<file path="src/rtl/tmds_pkg.sv">
// Shared constants, state encoding and helpers for the TMDS lane packer.
package tmds_pkg;

    localparam int LANE_W       = 40;
    localparam int SYM_W        = 10;
    localparam int SYM_PER_LANE = 4;
    localparam int NUM_LANES    = 4;
    localparam int CLOCK_LANE   = 3;
    localparam int DATA_W       = 120;
    localparam int WORD_W       = LANE_W * NUM_LANES;

    localparam logic [SYM_W-1:0] DEF_CTRL_SYMBOL  = 10'b1101010100;
    localparam logic [SYM_W-1:0] DEF_CLOCK_SYMBOL = 10'b0000011111;

    typedef enum logic {
        ST_FILL,
        ST_RUN
    } state_t;

    // Replicate one symbol across all symbol slots of a lane.
    function automatic logic [LANE_W-1:0] rep_symbol(input logic [SYM_W-1:0] sym);
        return {SYM_PER_LANE{sym}};
    endfunction

endpackage

</file>
<file path="src/rtl/tmds_word_fifo.sv">
// Synchronous beat FIFO with show-ahead head, push/pop and occupancy output.
// Push when full and pop when empty are ignored.
module tmds_word_fifo #(
    parameter int DEPTH = 16,
    parameter int W     = 120,
    parameter int LW    = $clog2(DEPTH) + 1
) (
    input  logic          clock,
    input  logic          reset,
    input  logic          push,
    input  logic [W-1:0]  push_data,
    input  logic          pop,
    output logic [W-1:0]  head,
    output logic [LW-1:0] level
);

    localparam int PW = $clog2(DEPTH);

    logic [W-1:0]  mem [DEPTH];
    logic [PW-1:0] wr_ptr;
    logic [PW-1:0] rd_ptr;
    logic          do_push;
    logic          do_pop;

    assign do_push = push && (level < LW'(DEPTH));
    assign do_pop  = pop && (level != '0);
    assign head    = mem[rd_ptr];

    // Storage write; contents need no reset since level gates every read.
    always_ff @(posedge clock) begin
        if (do_push) begin
            mem[wr_ptr] <= push_data;
        end
    end

    // Pointer and occupancy tracking; pointers wrap naturally at DEPTH.
    always_ff @(posedge clock or posedge reset) begin
        if (reset) begin
            wr_ptr <= '0;
            rd_ptr <= '0;
            level  <= '0;
        end else begin
            if (do_push) begin
                wr_ptr <= wr_ptr + 1'b1;
            end
            if (do_pop) begin
                rd_ptr <= rd_ptr + 1'b1;
            end
            case ({do_push, do_pop})
                2'b10:   level <= level + 1'b1;
                2'b01:   level <= level - 1'b1;
                default: level <= level;
            endcase
        end
    end

endmodule

</file>
<file path="src/rtl/tmds_lane_packer.sv">
// Packs buffered TMDS symbol beats into the 160-bit transceiver word:
// lanes 0-2 carry TMDS ch0-2, lane 3 carries the constant clock pattern.
// Underflow in RUN emits a control word and drops back to FILL.
// Optional macro TMDS_LANE_INVERT_EN adds per-lane output inversion.
module tmds_lane_packer
    import tmds_pkg::*;
#(
    parameter int               FIFO_DEPTH   = 16,
    parameter int               START_LEVEL  = 8,
    parameter logic [SYM_W-1:0] CTRL_SYMBOL  = DEF_CTRL_SYMBOL,
    parameter logic [SYM_W-1:0] CLOCK_SYMBOL = DEF_CLOCK_SYMBOL
) (
    input  logic                          clock,
    input  logic                          reset,
    input  logic                          in_valid,
    output logic                          in_ready,
    input  logic [DATA_W-1:0]             in_data,
`ifdef TMDS_LANE_INVERT_EN
    input  logic [NUM_LANES-1:0]          lane_invert,
`endif
    output logic [WORD_W-1:0]             tx_data,
    output logic                          streaming,
    output logic [15:0]                   underflow_count,
    output logic [$clog2(FIFO_DEPTH):0]   fifo_level
);

    localparam int LW = $clog2(FIFO_DEPTH) + 1;

    localparam logic [LANE_W-1:0] CTRL_LANE  = rep_symbol(CTRL_SYMBOL);
    localparam logic [LANE_W-1:0] CLOCK_WORD = rep_symbol(CLOCK_SYMBOL);
    localparam logic [DATA_W-1:0] CTRL_DATA  = {3{CTRL_LANE}};
    localparam logic [WORD_W-1:0] IDLE_WORD  = {CLOCK_WORD, CTRL_DATA};

    state_t              state;
    state_t              state_next;
    logic                push;
    logic                pop;
    logic                fifo_empty;
    logic                underflow_evt;
    logic [DATA_W-1:0]   head;
    logic [DATA_W-1:0]   data_next;
    logic [WORD_W-1:0]   word_next;

    assign in_ready   = (fifo_level < LW'(FIFO_DEPTH));
    assign push       = in_valid && in_ready;
    assign fifo_empty = (fifo_level == '0);

    tmds_word_fifo #(
        .DEPTH (FIFO_DEPTH),
        .W     (DATA_W),
        .LW    (LW)
    ) u_fifo (
        .clock     (clock),
        .reset     (reset),
        .push      (push),
        .push_data (in_data),
        .pop       (pop),
        .head      (head),
        .level     (fifo_level)
    );

    // State register.
    always_ff @(posedge clock or posedge reset) begin
        if (reset) begin
            state <= ST_FILL;
        end else begin
            state <= state_next;
        end
    end

    // Next state: fill to threshold, stream until the FIFO runs dry.
    always_comb begin
        state_next = state;
        case (state)
            ST_FILL: if (fifo_level >= LW'(START_LEVEL)) state_next = ST_RUN;
            ST_RUN:  if (fifo_empty) state_next = ST_FILL;
            default: state_next = ST_FILL;
        endcase
    end

    // Outputs: pop decision, underflow event and the next transmit word.
    always_comb begin
        pop           = (state == ST_RUN) && !fifo_empty;
        underflow_evt = (state == ST_RUN) && fifo_empty;
        streaming     = (state == ST_RUN);
        data_next     = pop ? head : CTRL_DATA;
        word_next     = {{LANE_W{1'b0}}, data_next};
        word_next[CLOCK_LANE*LANE_W +: LANE_W] = CLOCK_WORD;
`ifdef TMDS_LANE_INVERT_EN
        for (int unsigned l = 0; l < NUM_LANES; l++) begin
            word_next[l*LANE_W +: LANE_W] = word_next[l*LANE_W +: LANE_W] ^ {LANE_W{lane_invert[l]}};
        end
`endif
    end

    // Output register; reset forces the idle word immediately.
    always_ff @(posedge clock or posedge reset) begin
        if (reset) begin
            tx_data <= IDLE_WORD;
        end else begin
            tx_data <= word_next;
        end
    end

    // Saturating count of RUN->FILL underflow events.
    always_ff @(posedge clock or posedge reset) begin
        if (reset) begin
            underflow_count <= '0;
        end else if (underflow_evt && (underflow_count != '1)) begin
            underflow_count <= underflow_count + 16'd1;
        end
    end

endmodule

</file>
<file path="config.mk">
export PLATFORM = ihp-sg13g2
export DESIGN_NAME = tmds_lane_packer
export DESIGN_NICKNAME = d
export VERILOG_FILES = /design/src/rtl/tmds_pkg.sv /design/src/rtl/tmds_word_fifo.sv /design/src/rtl/tmds_lane_packer.sv
export SDC_FILE = /design/constraint.sdc
export NUM_CORES = 2
export LEC_CHECK = 0
export BUFFER_PORTS_ARGS = -buffer_cell sg13g2_buf_2
export CORE_ASPECT_RATIO = 0.75
export CORE_UTILIZATION = 40
export DETAILED_ROUTE_END_ITERATION = 8
export SLEW_MARGIN = 20
export SYNTH_ARGS = -nofsm -noshare
export SYNTH_HDL_FRONTEND = slang
export SYNTH_HIERARCHICAL = 1
export SYNTH_SLANG_ARGS = --single-unit
</file>
<file path="constraint.sdc">
create_clock -name clock -period 4.02 [get_ports clock]
set_clock_uncertainty 0.15 [all_clocks]
set_input_delay 0.201 -clock clock [delete_from_list [all_inputs] [get_ports clock]]
set_output_delay 0.201 -clock clock [all_outputs]
set_load 0.05 [all_outputs]
</file>
==> results.md <==
- RSZ-0062 raised after global routing: false
- Port buffer count: 265
- Slew Limit Headroom: 57.7%
- First-pass GRT wire length: 518000 um
- VDD IR max: 0.00610 V
- Min-Delay Path Class: flip-flop to flip-flop
- CTS H-Tree Depth: 6
- DR WL/cell: 37.5 um
- Power Dens Cells: 321 nW/um^2
- Final hold vios: 0
- Die area: 484000 sq um
- Layout area overhead: 18.2%
- Required @ worst endpoint: 4170 ps
- Drt total wl: 356000 um
- CP startpoint kind: input port
- Synthesis warning total: 4
- Final setup vio count: 0
- Rows: 150
- DIE WIDTH: 798 um
- 1st-pass router iterations: 5
- Max-Cap Viols: 0
- Clk slew on worst S/H paths: 20 ps
- TritonCTS clock tree: built
- Grt ovf: 0
- Initial detailed-routing violation count: 2247
- Avg Inst Size Synth: 26.4 sq um
- Drt drc: 0
- Slew Viols, Final: 0
- DP Wirelength: 265000 um
- Post-CTS setup buffer count: 0
- Leak Pwr: 15600 nW
- CP Cell Sequence: dlygate4sd3_1 > buf_2 > nor2b_1 > nor2b_2 > nand3b_1 > nor2_1 > buf_4 > buf_2 > mux2_1
- Hold WS: 162 ps
- Final GP Congestion: 0.458
- CP endpoint kind: flip-flop
- Clock sinks: 2070
- Share of cells above drive strength 1: 8.22%
- Vias/cell: 5.95
- Final nets: 9613
- Outcome: complete, no violations
- Critical Path Fanout Max: 8
- Sequential fraction of the synthesis area: 58.1%
- Via Count: 56604
- Max Buffers Root-to-Sink: 4
- Part of the cycle the worst path needs: 69.0%
- Synth Instances: 6598
- Worst Tran Pin Value: 1060 ps
- Vias in the first global route: 63184
- Worst EP arrival: 2920 ps
- Max stage delay on crit path: 860 ps
- Post-synth cell types: 40
- Most used cell, CP: buf_2
- Tapcell count: 0
- Worst-path cell with the longest stage delay: nor2_1
- Antenna violations before repair: 12
- WS Path Type: input port to flip-flop
- Setup_tns: 0 ps
- Fin crit period: 2770 ps
- GRT Util Overall: 9.16%
- Core area: 432000 sq um
- CTS root buffer: buf_16
- TritonCTS Buffers: 332
- Synthesized area: 174000 sq um
- Starting density of the core: 40.4%
- Top Ports: 306
- Die H: 607 um
- Max-fanout violation count: 0
- Routed Antenna Nets: 0
- Worst skew pair latency: 430 ps
- Number of synthesized register bits: 2070
- Reg2Reg Setup Slack: 1290 ps
- Fmax: 361 MHz
- Pin count of the biggest net entering global routing: 9
[sequential cells by signal (all words and copies together) (netlist names)]
name	flops
streaming	1
tx_data	120
u_fifo/level	5
u_fifo/mem	1920
u_fifo/rd_ptr	4
u_fifo/wr_ptr	4
underflow_count	16
[report_power, final]
group	internal (W)	total, W	switching [W]
logic	0.00702	0.0146	0.00753
registers	0.0315	0.0324	0.000883
clock network	0.0128	0.0193	0.00649
total	0.0513	0.0662	0.0149
[worst max-delay path, delay by kind of cell]
family | cells | cell delay [ps]
buf+inv | 4 | 1010
mux | 1 | 200
simple gates | 4 | 1500
[cells by family after synthesis]
family	share of synthesized area, %
other	0.0125
DFF	58.1
xor gates and xnor gates	0.0832
buffers and inverters	6.34
AOI/OAI and AO/OA	3.52
and+or+nand+nor	3.72
muxes	28.2
[worst paths after layout]
check / start / to / cells past startpoint
setup / recovery: in_valid / u_fifo/mem[13][97]$_DFFE_PP_ / 9
min in group asynchronous: reset / u_fifo/level[3]$_DFFE_PP0P_ / 3
hold reg to reg: u_fifo/mem[13][57]$_DFFE_PP_ / u_fifo/mem[13][57]$_DFFE_PP_ / 1
setup reg to reg: u_fifo/level[4]$_DFFE_PP0P_ / u_fifo/mem[13][97]$_DFFE_PP_ / 7
hold / removal: u_fifo/mem[13][57]$_DFFE_PP_ / u_fifo/mem[13][57]$_DFFE_PP_ / 1
max in group asynchronous: reset / tx_data[107]$_DFF_PP0_ / 7
[Yosys cell counts]
cell type / instances / area [sq um]
xor2_1: 2 / 29.0
mux2_1: 1971 / 35800
a21oi_1: 89 / 807
inv_1: 75 / 408
o21ai_1: 361 / 3270
nor3_2: 1 / 16.3
xnor2_1: 8 / 116
and4_1: 2 / 29.0
mux2_2: 1 / 20.0
inv_2: 1 / 7.26
nand2b_1: 287 / 2600
buf_2: 145 / 1320
nor4_1: 1 / 10.9
nand3_1: 66 / 599
mux4_1: 352 / 13400
a21o_1: 1 / 12.7
buf_16: 61 / 2770
nor3_1: 49 / 445
a22oi_1: 54 / 586
nor2b_2: 1 / 12.7
buf_8: 106 / 2500
or3_1: 2 / 25.4
or2_1: 4 / 36.3
nand2_2: 2 / 21.8
nand2_1: 137 / 994
buf_1: 346 / 2510
tielo: 1 / 7.26
nor2_2: 3 / 32.7
nor4_2: 3 / 65.3
buf_4: 107 / 1550
nor2b_1: 26 / 236
dfrbpq_1: 2070 / 101000
nand3b_1: 1 / 12.7
and2_1: 70 / 635
nand2b_2: 1 / 14.5
a221oi_1: 100 / 1450
or4_2: 2 / 32.7
nor2_1: 79 / 573
tiehi: 2 / 14.5
nand4_1: 8 / 87.1
[final cells by class]
type                       count  area, sq um
sequential                  2070       101000
tie                         1960        14200
fill                       23212       226000
multi-input combinational   3684        62000
timing repair buffer        1366        12200
clock inverter                 1         7.26
clock buffer                 353        16000
inverter                      76          415
antenna                        2         10.9
[per-stage QoR]
| step | util [%] | cell area [sq um] | setup WS (ps) | total power (W) | instances |
|---|---|---|---|---|---|
| after floorplan | - | 189000 | 1120 | 0.0432 | 8555 |
| after global placement | 43.5 | 188000 | 1150 | 0.0470 | 9034 |
| after detailed placement | 43.5 | 188000 | 1130 | 0.0471 | 9034 |
| after CTS | 47.7 | 206000 | 1160 | 0.0664 | 9510 |
| after global routing | 47.7 | 206000 | 1030 | 0.0684 | 9510 |
| final | 47.7 | 206000 | 1250 | 0.0662 | 9512 |
[cell usage in the layout, fill, tap and decap left out, drive strengths merged]
cell / instances
a21o: 1
a21oi: 89
a221oi: 100
a22oi: 54
and2: 70
and4: 2
antennanp: 2
buf: 1597
dfrbpq: 2070
dlygate4sd3: 122
inv: 77
mux2: 1972
mux4: 352
nand2: 139
nand2b: 288
nand3: 66
nand3b: 1
nand4: 8
nor2: 82
nor2b: 27
nor3: 50
nor4: 4
o21ai: 361
or2: 4
or3: 2
or4: 2
tiehi: 1940
tielo: 20
xnor2: 8
xor2: 2
[what timing repair did]
action / CTS / global route
gates resized for setup: 0 / 0
hold buffers: 122 / 0
hold endpoints to repair: 1387 / 0
[metal layers]
| layer | routed length [um] | track usage [%] |
|---|---|---|
| Metal2 | 176000 | 19.8 |
| Metal3 | 177000 | 16.9 |
| Metal5 | 93 | 0 |
| Metal4 | 2960 | 0.0209 |
Note: power is estimated with default switching activity, not from simulation.
